**config.mk**
```make
export PLATFORM = ihp-sg13g2
export DESIGN_NAME = alu_internal_seq_flat
export DESIGN_NICKNAME = d
export VERILOG_FILES = /design/src/rtl/alu_seq_pkg.sv /design/src/rtl/alu_internal_seq_if.sv /design/src/rtl/alu_step_counter.sv /design/src/rtl/alu_internal_seq.sv /design/src/flat_wrapper.sv
export SDC_FILE = /design/constraint.sdc
export NUM_CORES = 1
export LEC_CHECK = 0
export BUFFER_PORTS_ARGS = -buffer_cell sg13g2_buf_2
export CAP_MARGIN = 20
export CORE_AREA = 20 20 83 86
export DETAILED_ROUTE_END_ITERATION = 8
export DIE_AREA = 0 0 103 106
export HOLD_SLACK_MARGIN = 0.06
export PLACE_DENSITY = 0.74
export SLEW_MARGIN = 40
export SYNTH_ARGS = -nofsm -noshare
export SYNTH_HDL_FRONTEND = slang
export SYNTH_SLANG_ARGS = --single-unit
```
**constraint.sdc**
```tcl
create_clock -name clk -period 1.8 [get_ports clk]
set_clock_uncertainty 0.15 [all_clocks]
set_input_delay 0.36 -clock clk [delete_from_list [all_inputs] [get_ports clk]]
set_output_delay 0.36 -clock clk [all_outputs]
set_load 0.05 [all_outputs]
```
**src/rtl/alu_seq_pkg.sv**
```systemverilog
// Shared definitions for the ALU internal-operation sequencer.
//
// Contents:
//   OP_NONE/OP_MOV/OP_INC/OP_DEC : request operation encoding.
//   seq_state_t                   : IDLE / SETUP / EXEC / DONE.
//   LINE_ASSERT / LINE_IDLE       : levels of the active-low decoder override lines.
//   ctrl_lines_t, encode_lines()  : mapping from an operation to the four lines.
package alu_seq_pkg;

    localparam logic [1:0] OP_NONE = 2'b00;
    localparam logic [1:0] OP_MOV  = 2'b01;
    localparam logic [1:0] OP_INC  = 2'b10;
    localparam logic [1:0] OP_DEC  = 2'b11;

    localparam logic LINE_ASSERT = 1'b0;
    localparam logic LINE_IDLE   = 1'b1;

    typedef enum logic [1:0] {
        IDLE  = 2'd0,
        SETUP = 2'd1,
        EXEC  = 2'd2,
        DONE  = 2'd3
    } seq_state_t;

    typedef struct packed {
        logic mov;
        logic addr;
        logic inc_dec;
        logic dec;
    } ctrl_lines_t;

    localparam ctrl_lines_t LINES_RELEASED = '{LINE_IDLE, LINE_IDLE, LINE_IDLE, LINE_IDLE};

    // Every real operation overrides the MOV line; INC and DEC additionally pull
    // INC_DEC, and only DEC pulls DEC. OP_NONE never drives anything.
    function automatic ctrl_lines_t encode_lines(input logic [1:0] op, input logic addr_mode);
        ctrl_lines_t l;
        l = LINES_RELEASED;
        if (op != OP_NONE) begin
            l.mov     = LINE_ASSERT;
            l.addr    = addr_mode ? LINE_ASSERT : LINE_IDLE;
            l.inc_dec = (op == OP_MOV) ? LINE_IDLE : LINE_ASSERT;
            l.dec     = (op == OP_DEC) ? LINE_ASSERT : LINE_IDLE;
        end
        return l;
    endfunction

endpackage

```
**src/rtl/alu_internal_seq_if.sv**
```systemverilog
// Request / control-line bundle between the instruction control unit (master)
// and the internal-operation sequencer (slave).
//
// Master drives : req, op, addr_mode, count, flush.
// Slave drives  : ack, busy, done, reg_we, step_idx and the four active-low
//                 decoder override lines.
interface alu_internal_seq_if #(parameter int CNT_W = 4);
    logic             req;
    logic [1:0]       op;
    logic             addr_mode;
    logic [CNT_W-1:0] count;
    logic             flush;
    logic             ack;
    logic             busy;
    logic             done;
    logic             reg_we;
    logic [CNT_W-1:0] step_idx;
    logic             INTERNAL_MOV;
    logic             ADDRESS_MODE;
    logic             INTERNAL_INC_DEC;
    logic             INTERNAL_DEC;

    modport master (
        output req, op, addr_mode, count, flush,
        input  ack, busy, done, reg_we, step_idx,
               INTERNAL_MOV, ADDRESS_MODE, INTERNAL_INC_DEC, INTERNAL_DEC
    );

    modport slave (
        input  req, op, addr_mode, count, flush,
        output ack, busy, done, reg_we, step_idx,
               INTERNAL_MOV, ADDRESS_MODE, INTERNAL_INC_DEC, INTERNAL_DEC
    );
endinterface

```
**src/rtl/alu_step_counter.sv**
```systemverilog
// Small up-counter with terminal-count flag, used both for the setup delay and
// for the per-step index of the sequencer.
//
// Ports:
//   clk, rst_n : clock, asynchronous active-low reset.
//   load       : return the count to zero (has priority over enable).
//   enable     : advance by one.
//   last       : terminal value; tc is high while value == last.
//   value      : current count.
//   tc         : terminal-count flag.
module alu_step_counter #(
    parameter int CNT_W = 4
) (
    input  logic             clk,
    input  logic             rst_n,
    input  logic             load,
    input  logic             enable,
    input  logic [CNT_W-1:0] last,
    output logic [CNT_W-1:0] value,
    output logic             tc
);

    always_ff @(posedge clk or negedge rst_n) begin
        if (!rst_n) begin
            value <= '0;
        end else if (load) begin
            value <= '0;
        end else if (enable) begin
            value <= value + CNT_W'(1);
        end
    end

    assign tc = (value == last);

endmodule

```
**src/rtl/alu_internal_seq.sv**
```systemverilog
// Sequencer that drives the active-low internal-operation override lines of the
// ALU decoder bank. A request is latched, the lines are held through a setup
// delay and count+1 write steps, then a single DONE cycle releases them.
//
// Ports:
//   clk, rst_n : clock, asynchronous active-low reset.
//   bus        : slave side of alu_internal_seq_if (request, handshake, write
//                strobe, step index and the four override lines).
//
// Every output is a flop loaded from the next-state decode, so nothing combines
// the request inputs straight through to the decoder lines.
module alu_internal_seq
    import alu_seq_pkg::*;
#(
    parameter int CNT_W     = 4,
    parameter int SETUP_CYC = 1
) (
    input  logic                clk,
    input  logic                rst_n,
    alu_internal_seq_if.slave   bus
);

    seq_state_t       state, state_next;
    logic [1:0]       op_q;
    logic             addr_q;
    logic [CNT_W-1:0] count_q;

    logic             accept;
    logic             ack_next, done_next;
    ctrl_lines_t      lines_q, lines_next;
    logic             ack_q, busy_q, done_q, we_q;

    logic             setup_load, step_load;
    logic             setup_tc, step_tc;
    logic [CNT_W-1:0] setup_val, step_val;

    // Both counters sit at zero except while their own state persists, so each
    // phase starts counting from zero and step_idx is zero outside EXEC.
    assign setup_load = !(state == SETUP && state_next == SETUP);
    assign step_load  = !(state == EXEC  && state_next == EXEC);

    alu_step_counter #(.CNT_W(CNT_W)) u_setup_cnt (
        .clk    (clk),
        .rst_n  (rst_n),
        .load   (setup_load),
        .enable (!setup_load),
        .last   (CNT_W'(SETUP_CYC - 1)),
        .value  (setup_val),
        .tc     (setup_tc)
    );

    alu_step_counter #(.CNT_W(CNT_W)) u_step_cnt (
        .clk    (clk),
        .rst_n  (rst_n),
        .load   (step_load),
        .enable (!step_load),
        .last   (count_q),
        .value  (step_val),
        .tc     (step_tc)
    );

    // DONE accepts a new request exactly like IDLE so back-to-back operations
    // are separated by a single released-lines cycle. Flush always wins.
    always_comb begin
        state_next = state;
        accept     = 1'b0;
        ack_next   = 1'b0;
        done_next  = 1'b0;
        case (state)
            IDLE, DONE: begin
                state_next = IDLE;
                if (bus.req && !bus.flush) begin
                    accept   = 1'b1;
                    ack_next = 1'b1;
                    if (bus.op == OP_NONE) begin
                        state_next = DONE;
                        done_next  = 1'b1;
                    end else begin
                        state_next = SETUP;
                    end
                end
            end
            SETUP: begin
                if (bus.flush) begin
                    state_next = IDLE;
                end else if (setup_tc) begin
                    state_next = EXEC;
                end
            end
            EXEC: begin
                if (bus.flush) begin
                    state_next = IDLE;
                end else if (step_tc) begin
                    state_next = DONE;
                    done_next  = 1'b1;
                end
            end
            default: state_next = IDLE;
        endcase
    end

    // On the accepting edge the request fields are not latched yet, so the line
    // encoding is taken from the bus in that one case.
    always_comb begin
        lines_next = LINES_RELEASED;
        if (state_next == SETUP || state_next == EXEC) begin
            lines_next = accept ? encode_lines(bus.op, bus.addr_mode)
                                : encode_lines(op_q, addr_q);
        end
    end

    always_ff @(posedge clk or negedge rst_n) begin
        if (!rst_n) begin
            state   <= IDLE;
            op_q    <= OP_NONE;
            addr_q  <= 1'b0;
            count_q <= '0;
            ack_q   <= 1'b0;
            busy_q  <= 1'b0;
            done_q  <= 1'b0;
            we_q    <= 1'b0;
            lines_q <= LINES_RELEASED;
        end else begin
            state   <= state_next;
            if (accept) begin
                op_q    <= bus.op;
                addr_q  <= bus.addr_mode;
                count_q <= bus.count;
            end
            ack_q   <= ack_next;
            busy_q  <= (state_next != IDLE);
            done_q  <= done_next;
            we_q    <= (state_next == EXEC);
            lines_q <= lines_next;
        end
    end

    assign bus.ack              = ack_q;
    assign bus.busy             = busy_q;
    assign bus.done             = done_q;
    assign bus.reg_we           = we_q;
    assign bus.step_idx         = step_val;
    assign bus.INTERNAL_MOV     = lines_q.mov;
    assign bus.ADDRESS_MODE     = lines_q.addr;
    assign bus.INTERNAL_INC_DEC = lines_q.inc_dec;
    assign bus.INTERNAL_DEC     = lines_q.dec;

endmodule

```
**src/flat_wrapper.sv**
```systemverilog
// flat-port wrapper written by rule: the top's interface ports become plain ports
module alu_internal_seq_flat import alu_seq_pkg::*;
#(
    parameter int CNT_W     = 4,
    parameter int SETUP_CYC = 1
)
  (clk, rst_n, bus_req, bus_op, bus_addr_mode, bus_count, bus_flush, bus_ack, bus_busy, bus_done, bus_reg_we, bus_step_idx, bus_INTERNAL_MOV, bus_ADDRESS_MODE, bus_INTERNAL_INC_DEC, bus_INTERNAL_DEC);
  alu_internal_seq_if #(.CNT_W(CNT_W)) bus_i ();
  input  logic clk;
  input  logic rst_n;
  input wire logic [$bits(bus_i.req)-1:0] bus_req;
  input wire logic [$bits(bus_i.op)-1:0] bus_op;
  input wire logic [$bits(bus_i.addr_mode)-1:0] bus_addr_mode;
  input wire logic [$bits(bus_i.count)-1:0] bus_count;
  input wire logic [$bits(bus_i.flush)-1:0] bus_flush;
  output wire logic [$bits(bus_i.ack)-1:0] bus_ack;
  output wire logic [$bits(bus_i.busy)-1:0] bus_busy;
  output wire logic [$bits(bus_i.done)-1:0] bus_done;
  output wire logic [$bits(bus_i.reg_we)-1:0] bus_reg_we;
  output wire logic [$bits(bus_i.step_idx)-1:0] bus_step_idx;
  output wire logic [$bits(bus_i.INTERNAL_MOV)-1:0] bus_INTERNAL_MOV;
  output wire logic [$bits(bus_i.ADDRESS_MODE)-1:0] bus_ADDRESS_MODE;
  output wire logic [$bits(bus_i.INTERNAL_INC_DEC)-1:0] bus_INTERNAL_INC_DEC;
  output wire logic [$bits(bus_i.INTERNAL_DEC)-1:0] bus_INTERNAL_DEC;
  assign bus_i.req = bus_req;
  assign bus_i.op = bus_op;
  assign bus_i.addr_mode = bus_addr_mode;
  assign bus_i.count = bus_count;
  assign bus_i.flush = bus_flush;
  assign bus_ack = bus_i.ack;
  assign bus_busy = bus_i.busy;
  assign bus_done = bus_i.done;
  assign bus_reg_we = bus_i.reg_we;
  assign bus_step_idx = bus_i.step_idx;
  assign bus_INTERNAL_MOV = bus_i.INTERNAL_MOV;
  assign bus_ADDRESS_MODE = bus_i.ADDRESS_MODE;
  assign bus_INTERNAL_INC_DEC = bus_i.INTERNAL_INC_DEC;
  assign bus_INTERNAL_DEC = bus_i.INTERNAL_DEC;
  alu_internal_seq #(.CNT_W(CNT_W), .SETUP_CYC(SETUP_CYC)) u_core (.clk(clk), .rst_n(rst_n), .bus(bus_i));
endmodule
```
==> results.md, run 1 <==
* RSZ-0062 raised after global routing: no
* WHS Path Cells at 1
* Leak at 0.110 uW
* Setup Viol. Count Final at 0
* Setup ws final at 0.360 ns
* Period utilization at 0.800
* Syn Nets at 98
* Place WS at 0.283 ns
* Total number of vias at 676
* WL per Instance at 23.8 um
* Die area at 10900 um^2
* Ant. Diodes at 0
* Nets at 130
* Post-CTS Resized at 0
* Main combinational cell family by area after synthesis: simple AND/OR/NAND/NOR gates
* Largest area contributor in the netlist: dfrbpq_1
* Gate Count Post-Synth at 87
* WL final at 2850 um
* Drt first pass iters at 4
* Starting Density at 0.503
* CTS tree: done
* Synth top area cells: dfrbpq_1 (64%), xor2_1 (6.9%), mux2_1 (6.7%), nor3_1 (3.8%), nor2_1 (2.7%)
* Post-DP HPWL at 2270 um
* Buffers on Ports at 22
* Vias in the first global route at 726
* Root Driver: buf_2
* Slew Viols, Final at 0
* Ys Warns at 1
* Max Fclk at 0.695 GHz
* Total congestion overflow at 0
* Postcts setup bufs at 0
* Initial antenna violation count at 0
* Number of H-tree levels at 2
* Mapped Avg Cell Area at 21.8 um^2
* WS Path Type: flop to flop
* CTS Buf Count at 5
* IO Count at 23
* Clock sink total at 25
* Pin count of the biggest net entering global routing at 9
* Register-to-register setup slack at 0.36 ns
* Num rows at 16
* Worst-Skew Late Latency at 0.20 ns
* Crit path required time at 1.72 ns
* Mux cell area share after synthesis at 0.0669
* Max-fanout violation count at 0
* DRT iter0 DRCs at 28
* Post-synth cell types at 17
* Non-filler cells, final at 120
* CP Max Fanout at 5
* Final Hold Fails at 0
* GRT Total Usage at 0.0401
* Gpl congestion at 0.504
* Max-capacitance violation count at 0
* Sequential area share after synthesis at 0.645
* Post-synthesis compound-gate area fraction at 0.0153
* Xor and xnor area share after synthesis at 0.0917
* Startpoint types: flop
* First-pass GRT wire length at 4530 um
* PD cells at 595 nW/um^2
* # hold bufs at CTS at 0
* Drt via density at 5.63
* Fin crit period at 1.44 ns
* Outcome: complete, no violations
* Clock Path Buffers at 2
* Setup_tns at 0 ns
* Mapped Area at 1900 um^2
* Tightest Pin Transition at 0.378 ns
* Core area at 3770 um^2
* Critical Path AT at 1.36 ns
* Placed Cells at 112
* Share of cells above drive strength 1 at 0.250
* Simple-Gate Fraction of Synth Area at 0.154
* Worst R2R Path Depth at 4
* Antenna viol nets, final at 0
* Yosys top cell area share at 0.645
* Clock slew at reported path FFs at 0.07 ns
* Hold/Removal Path Class: flop to flop
* FF+latch count, synth at 25
* Setup crit end kind: flop
* Tapcells at 0
* DRC at 0
* Die Y at 106 um
* Die Span X at 103 um
* Layout area overhead at 14.5%
* VDD IR max at 3.81 mV
* Worst slew margin at 0.849
[synth_stat cells]
library cell and number:
mux2_1 7, xnor2_1 3, inv_1 7, nand2b_1 3, buf_4 1, xor2_1 9, and2_1 1, or4_1 1
nor3_1 8, a221oi_1 2, nor2b_2 2, nand3_1 2, dfrbpq_1 25, nand2_1 5, nor2b_1 3, nor2_1 7
nand2_2 1
[state kept, by name, indices dropped and copies added (netlist names)]
register	flops
u_core.bus.busy	1
u_core.u_step_cnt.value	4
u_core.addr_q	1
u_core.u_setup_cnt.value	4
u_core.bus.ack	1
u_core.bus.reg_we	1
u_core.bus.INTERNAL_MOV	1
u_core.bus.INTERNAL_DEC	1
u_core.bus.ADDRESS_MODE	1
u_core.bus.done	1
u_core.count_q	4
u_core.op_q	2
u_core.bus.INTERNAL_INC_DEC	1
u_core.state	2
[cells by family after synthesis]
family,count (synthesis)
XOR/XNOR,12
buffers and inverters,8
AO/OA/AOI/OAI,2
flip-flops,25
multiplexers,7
AND/OR/NAND/NOR,33
[worst max-delay path: stages, from the launching register on]
cell,delay (ns)
dfrbpq_1,0.23
or4_1,0.26
a221oi_1,0.34
xor2_1,0.22
nor3_1,0.11
[worst paths after layout]
| check | start | end |
|---|---|---|
| min in group asynchronous | rst_n | u_core.bus.ack |
| hold / removal | u_core.u_setup_cnt.value[0] | u_core.u_setup_cnt.value[0] |
| hold reg to reg | u_core.u_setup_cnt.value[0] | u_core.u_setup_cnt.value[0] |
| max in group asynchronous | rst_n | u_core.bus.INTERNAL_INC_DEC |
| setup / recovery | u_core.u_setup_cnt.value[0] | u_core.bus.ADDRESS_MODE |
| setup reg to reg | u_core.u_setup_cnt.value[0] | u_core.bus.ADDRESS_MODE |
[layout by cell type (no fill, tap or decap)]
master,instances
xnor2_1,3
nor2_1,7
nand3_1,2
dfrbpq_1,25
inv_1,10
buf_1,4
buf_2,27
a221oi_1,2
nand2_1,5
mux2_1,7
and2_1,1
xor2_1,9
nor2b_2,2
nor2b_1,3
nor3_1,8
nand2b_1,3
or4_1,1
nand2_2,1
[layer usage]
metal | wire [um] | share of wire | vias up | global-route usage
Metal1 | - | - | 368 | -
Metal2 | 1640 | 0.57 | 304 | 0.109
Metal3 | 1210 | 0.42 | 4 | 0.0592
Metal4 | 5 | 0.0018 | 0 | 0
Metal5 | 0 | 0 | - | 0
[power by group]
part           switching (uW)  internal (uW)  total (uW)
Sequential               28.8            871         900
Combinational             130           94.4         224
Clock                     109           60.7         170
Total                     267           1030        1290
[metrics by stage]
step	power (uW)	area, um^2	hold WS, ns	util
floorplan	1070	1900	0.128	-
global placement	1140	2110	0.147	0.560
detailed placement	1140	2110	0.152	0.560
CTS	1300	2180	0.172	0.576
global route	1340	2180	0.177	0.576
finish	1290	2180	0.171	0.576
[final cells by class]
type                       count  area [um^2]
timing repair buffer          26          229
fill                         198         1600
multi-input combinational     54          622
inverter                       7         38.1
sequential                    25         1220
clock buffer                   5         45.4
clock inverter                 3         16.3
No activity file was read; power rests on OpenSTA's default activity.
==> inputs of run 2 (changes only) <==
--- a/config.mk
+++ b/config.mk
@@ -5,13 +5,14 @@
 export SDC_FILE = /design/constraint.sdc
 export NUM_CORES = 1
 export LEC_CHECK = 0
+export ABC_AREA = 1
 export BUFFER_PORTS_ARGS = -buffer_cell sg13g2_buf_2
 export CAP_MARGIN = 20
-export CORE_AREA = 20 20 83 86
+export CORE_MARGIN = 20
+export CORE_UTILIZATION = 48
 export DETAILED_ROUTE_END_ITERATION = 8
-export DIE_AREA = 0 0 103 106
 export HOLD_SLACK_MARGIN = 0.06
-export PLACE_DENSITY = 0.74
+export PLACE_DENSITY = 0.76
 export SLEW_MARGIN = 40
 export SYNTH_ARGS = -nofsm -noshare
 export SYNTH_HDL_FRONTEND = slang
==> constraint.sdc (replaced) <==
create_clock -name clk -period 1.3 [get_ports clk]
set_clock_uncertainty 0.15 [all_clocks]
set_input_delay 0.26 -clock clk [delete_from_list [all_inputs] [get_ports clk]]
set_output_delay 0.26 -clock clk [all_outputs]
set_load 0.05 [all_outputs]
==> results.md, run 2 <==
* Reg area at 1220 um^2 (unchanged)
* Starting Density at 0.512 (+0.00895)
* Root Driver: buf_2
* Period utilization at 0.880 (+0.0800)
* Worst slew margin at 0.916 (+0.0662)
* First-pass GRT wire length at 4870 um (+7.5%)
* Pin count of the biggest net entering global routing at 9 (unchanged)
* Clock slew at reported path FFs at 0.07 ns (about the same)
* Layout fillers at 217 (+9.6%)
* Setup_tns at 0 ns (unchanged)
* Final Util at 0.589 (+0.0121)
* Worst-Skew Late Latency at 0.20 ns (about the same)
* Mapped Area at 1960 um^2 (+3.3%)
* Drt first pass iters at 4 (unchanged)
* Setup Viol. Count Final at 0 (unchanged)
* Nets at 146 (+12%)
* GRT Total Usage at 0.0417 (+0.00161)
* Mapped Avg Cell Area at 19.4 um^2 (-11%)
* Total number of vias at 704 (+4.1%)
* WHS Endpoint: u_core.count_q[0]
* Die area at 10800 um^2 (-1.0%)
* Yosys top cell area share at 0.624 (-0.0209)
* IO Count at 23 (unchanged)
* Outcome: complete, no violations
* Final Hold Fails at 0 (unchanged)
* RSZ-0062 raised after global routing: no
* Regs by FF count: u_core.count_q x4, u_core.u_setup_cnt.value x4, u_core.u_step_cnt.value x4
* Tightest Pin Transition at 0.212 ns (-0.166 ns)
* Antenna viol nets, final at 0 (unchanged)
* Max-fanout violation count at 0 (unchanged)
* Synth top area cells: dfrbpq_1 (62%), mux2_1 (4.6%), nor2_1 (4.4%), inv_1 (3.9%), xnor2_1 (3.0%)
* Vias in the first global route at 796 (+9.6%)
* FF+latch count, synth at 25 (unchanged)
* Launching point of the worst reg2reg path: u_core.u_step_cnt.value[0]
* Post-CTS Resized at 0 (unchanged)
* Placed Cells at 128 (+14%)
* Ys Warns at 1 (unchanged)
* Drt via density at 5.18 (-8.1%)
* Sequential area share after synthesis at 0.624 (-0.0209)
* WHS Path Cells at 2 (+1)
* Critical Path AT at 1.07 ns (-0.29 ns)
* Layout area overhead at 14.9%
* Buffers on Ports at 22 (unchanged)
* Post-synth cell types at 19 (+2)
* # hold bufs at CTS at 0 (unchanged)
* Post-DP HPWL at 2320 um (+1.9%)
* Largest area contributor in the netlist: dfrbpq_1
* Gate Count Post-Synth at 101 (+16%)
* CTS tree: done
* Multi-input gate area at 640 um^2 (+2.9%)
* Top-count cell post-synth: dfrbpq_1
* PD cells at 827 nW/um^2 (+39%)
* WL final at 2860 um (+0.14%)
* VDD IR max at 3.97 mV (+4.2%)
* Startpoint types: flop
* Postcts setup bufs at 0 (unchanged)
* Worst R2R Path Depth at 6 (+2)
* Share of cells above drive strength 1 at 0.301 (+0.0515)
* Gpl congestion at 0.509 (+0.95%)
* Die Span X at 104 um (+0.92%)
* Ant. Diodes at 0 (unchanged)
* CTS Buf Count at 5 (unchanged)
* Fin crit period at 1.14 ns (-0.296 ns)
* Crit path required time at 1.22 ns (-0.50 ns)
* Clock Path Buffers at 2 (unchanged)
* Setup crit end kind: flop
* Reg-to-reg endpoint: u_core.bus.ADDRESS_MODE
* DRT iter0 DRCs at 36 (+29%)
* Worst hold start: bus_count[0]
* Slew Viols, Final at 0 (unchanged)
* Most frequent cells in the layout: buf_2 (28), dfrbpq_1 (25), inv_1 (17)
* Hold/Removal Path Class: input pin to flop
* Clock sink total at 25 (unchanged)
* Top FF cell, synth: dfrbpq_1
* WL per Instance at 21.0 um (-12%)
* Initial antenna violation count at 0 (unchanged)
* Register-to-register setup slack at 0.16 ns (-0.20 ns)
* Die Y at 104 um (-1.9%)
* Leak at 0.108 uW (-2.4%)
* DRC at 0 (unchanged)
* Syn Nets at 112 (+14%)
* CP Max Fanout at 6 (+1)
* Most common library cells after synthesis: dfrbpq_1 (25), inv_1 (14), nor2_1 (12)
* Max-capacitance violation count at 0 (unchanged)
* WS Path Type: flop to flop
* Non-filler cells, final at 136 (+13%)
* Max Fclk at 0.874 GHz (+26%)
* Number of H-tree levels at 2 (unchanged)
* Tapcells at 0 (unchanged)
* Total congestion overflow at 0 (unchanged)
* Core area at 3830 um^2 (+1.5%)
* Num rows at 16 (unchanged)
* Most common cell after layout, fill and taps aside: buf_2
## run 2: changes by cell type in the layout (fill, tap and decap cells not counted), moves of 3 or more
cell,previous run,this run
nor3_2,0,3
nand3_1,2,5
nand2_2,1,4
nor2_2,0,4
inv_1,10,17
a21oi_1,0,4
nor2b_1,3,6
xor2_1,9,3
nor2_1,7,12
nor3_1,8,1
## run 2: area by class of cell
type / instances / share of cell area
flip-flops and latches: 25 / 0.543
multi-input cells: 60 / 0.284
repair buffers: 28 / 0.109
inverters: 15 / 0.0370
clock buffers: 5 / 0.0201
clock inverters: 3 / 0.00724
## run 2: worst max path at each step
stage | from | end | slack [ns] | depth (start not counted)
6_report | u_core.u_step_cnt.value[0] | u_core.bus.ADDRESS_MODE | 0.16 | 6
5_1_grt | u_core.u_setup_cnt.value[0] | u_core.u_step_cnt.value[3] | 0.04 | 9
4_1_cts | u_core.u_step_cnt.value[0] | u_core.bus.ADDRESS_MODE | 0.15 | 7
3_5_place_dp | bus_flush | u_core.bus.ADDRESS_MODE | 0.07 | 8
3_3_place_gp | bus_req | u_core.count_q[1] | 0.12 | 6
2_1_floorplan | u_core.u_step_cnt.value[0] | u_core.u_step_cnt.value[0] | 0.11 | 8
## run 2: critical path, stage by stage (launching register included)
cell and delay, ns:
dfrbpq_1 0.27, xor2_1 0.14, nor2_1 0.05, nor2b_1 0.09
nor2_1 0.12, nand3_1 0.13, nor2b_1 0.08
## run 2: power breakdown
part           total [uW]  internal, uW  switching (uW)
Combinational         357           144             213
Sequential           1270          1230            43.7
Clock                 236          84.2             151
## run 2: kinds of logic after synthesis
group,share of synthesized area
AND/OR/NAND/NOR,0.198
flip-flops,0.624
buffers and inverters,0.0499
XOR/XNOR,0.0518
AO/OA/AOI/OAI,0.0305
multiplexers,0.0462
## run 2: through the flow
| stage | hold slack [ns] | setup slack [ns] | power, uW | instance area [um^2] |
|---|---|---|---|---|
| finish | 0.0992 | 0.156 | 1870 | 2260 |
| global route | 0.0759 | 0.0383 | 1930 | 2260 |
| CTS | 0.0873 | 0.145 | 1880 | 2260 |
| detailed placement | 0.146 | 0.0686 | 1660 | 2190 |
| global placement | 0.141 | 0.124 | 1650 | 2190 |
| floorplan | 0.118 | 0.107 | 1550 | 1960 |
## run 2: layer usage
metal | wire (um) | global-route usage | vias to the layer above
Metal4 | 31 | 0 | 0
Metal3 | 1170 | 0.0622 | 8
Metal5 | 0 | 0 | -
Metal1 | - | - | 405
Metal2 | 1660 | 0.111 | 291
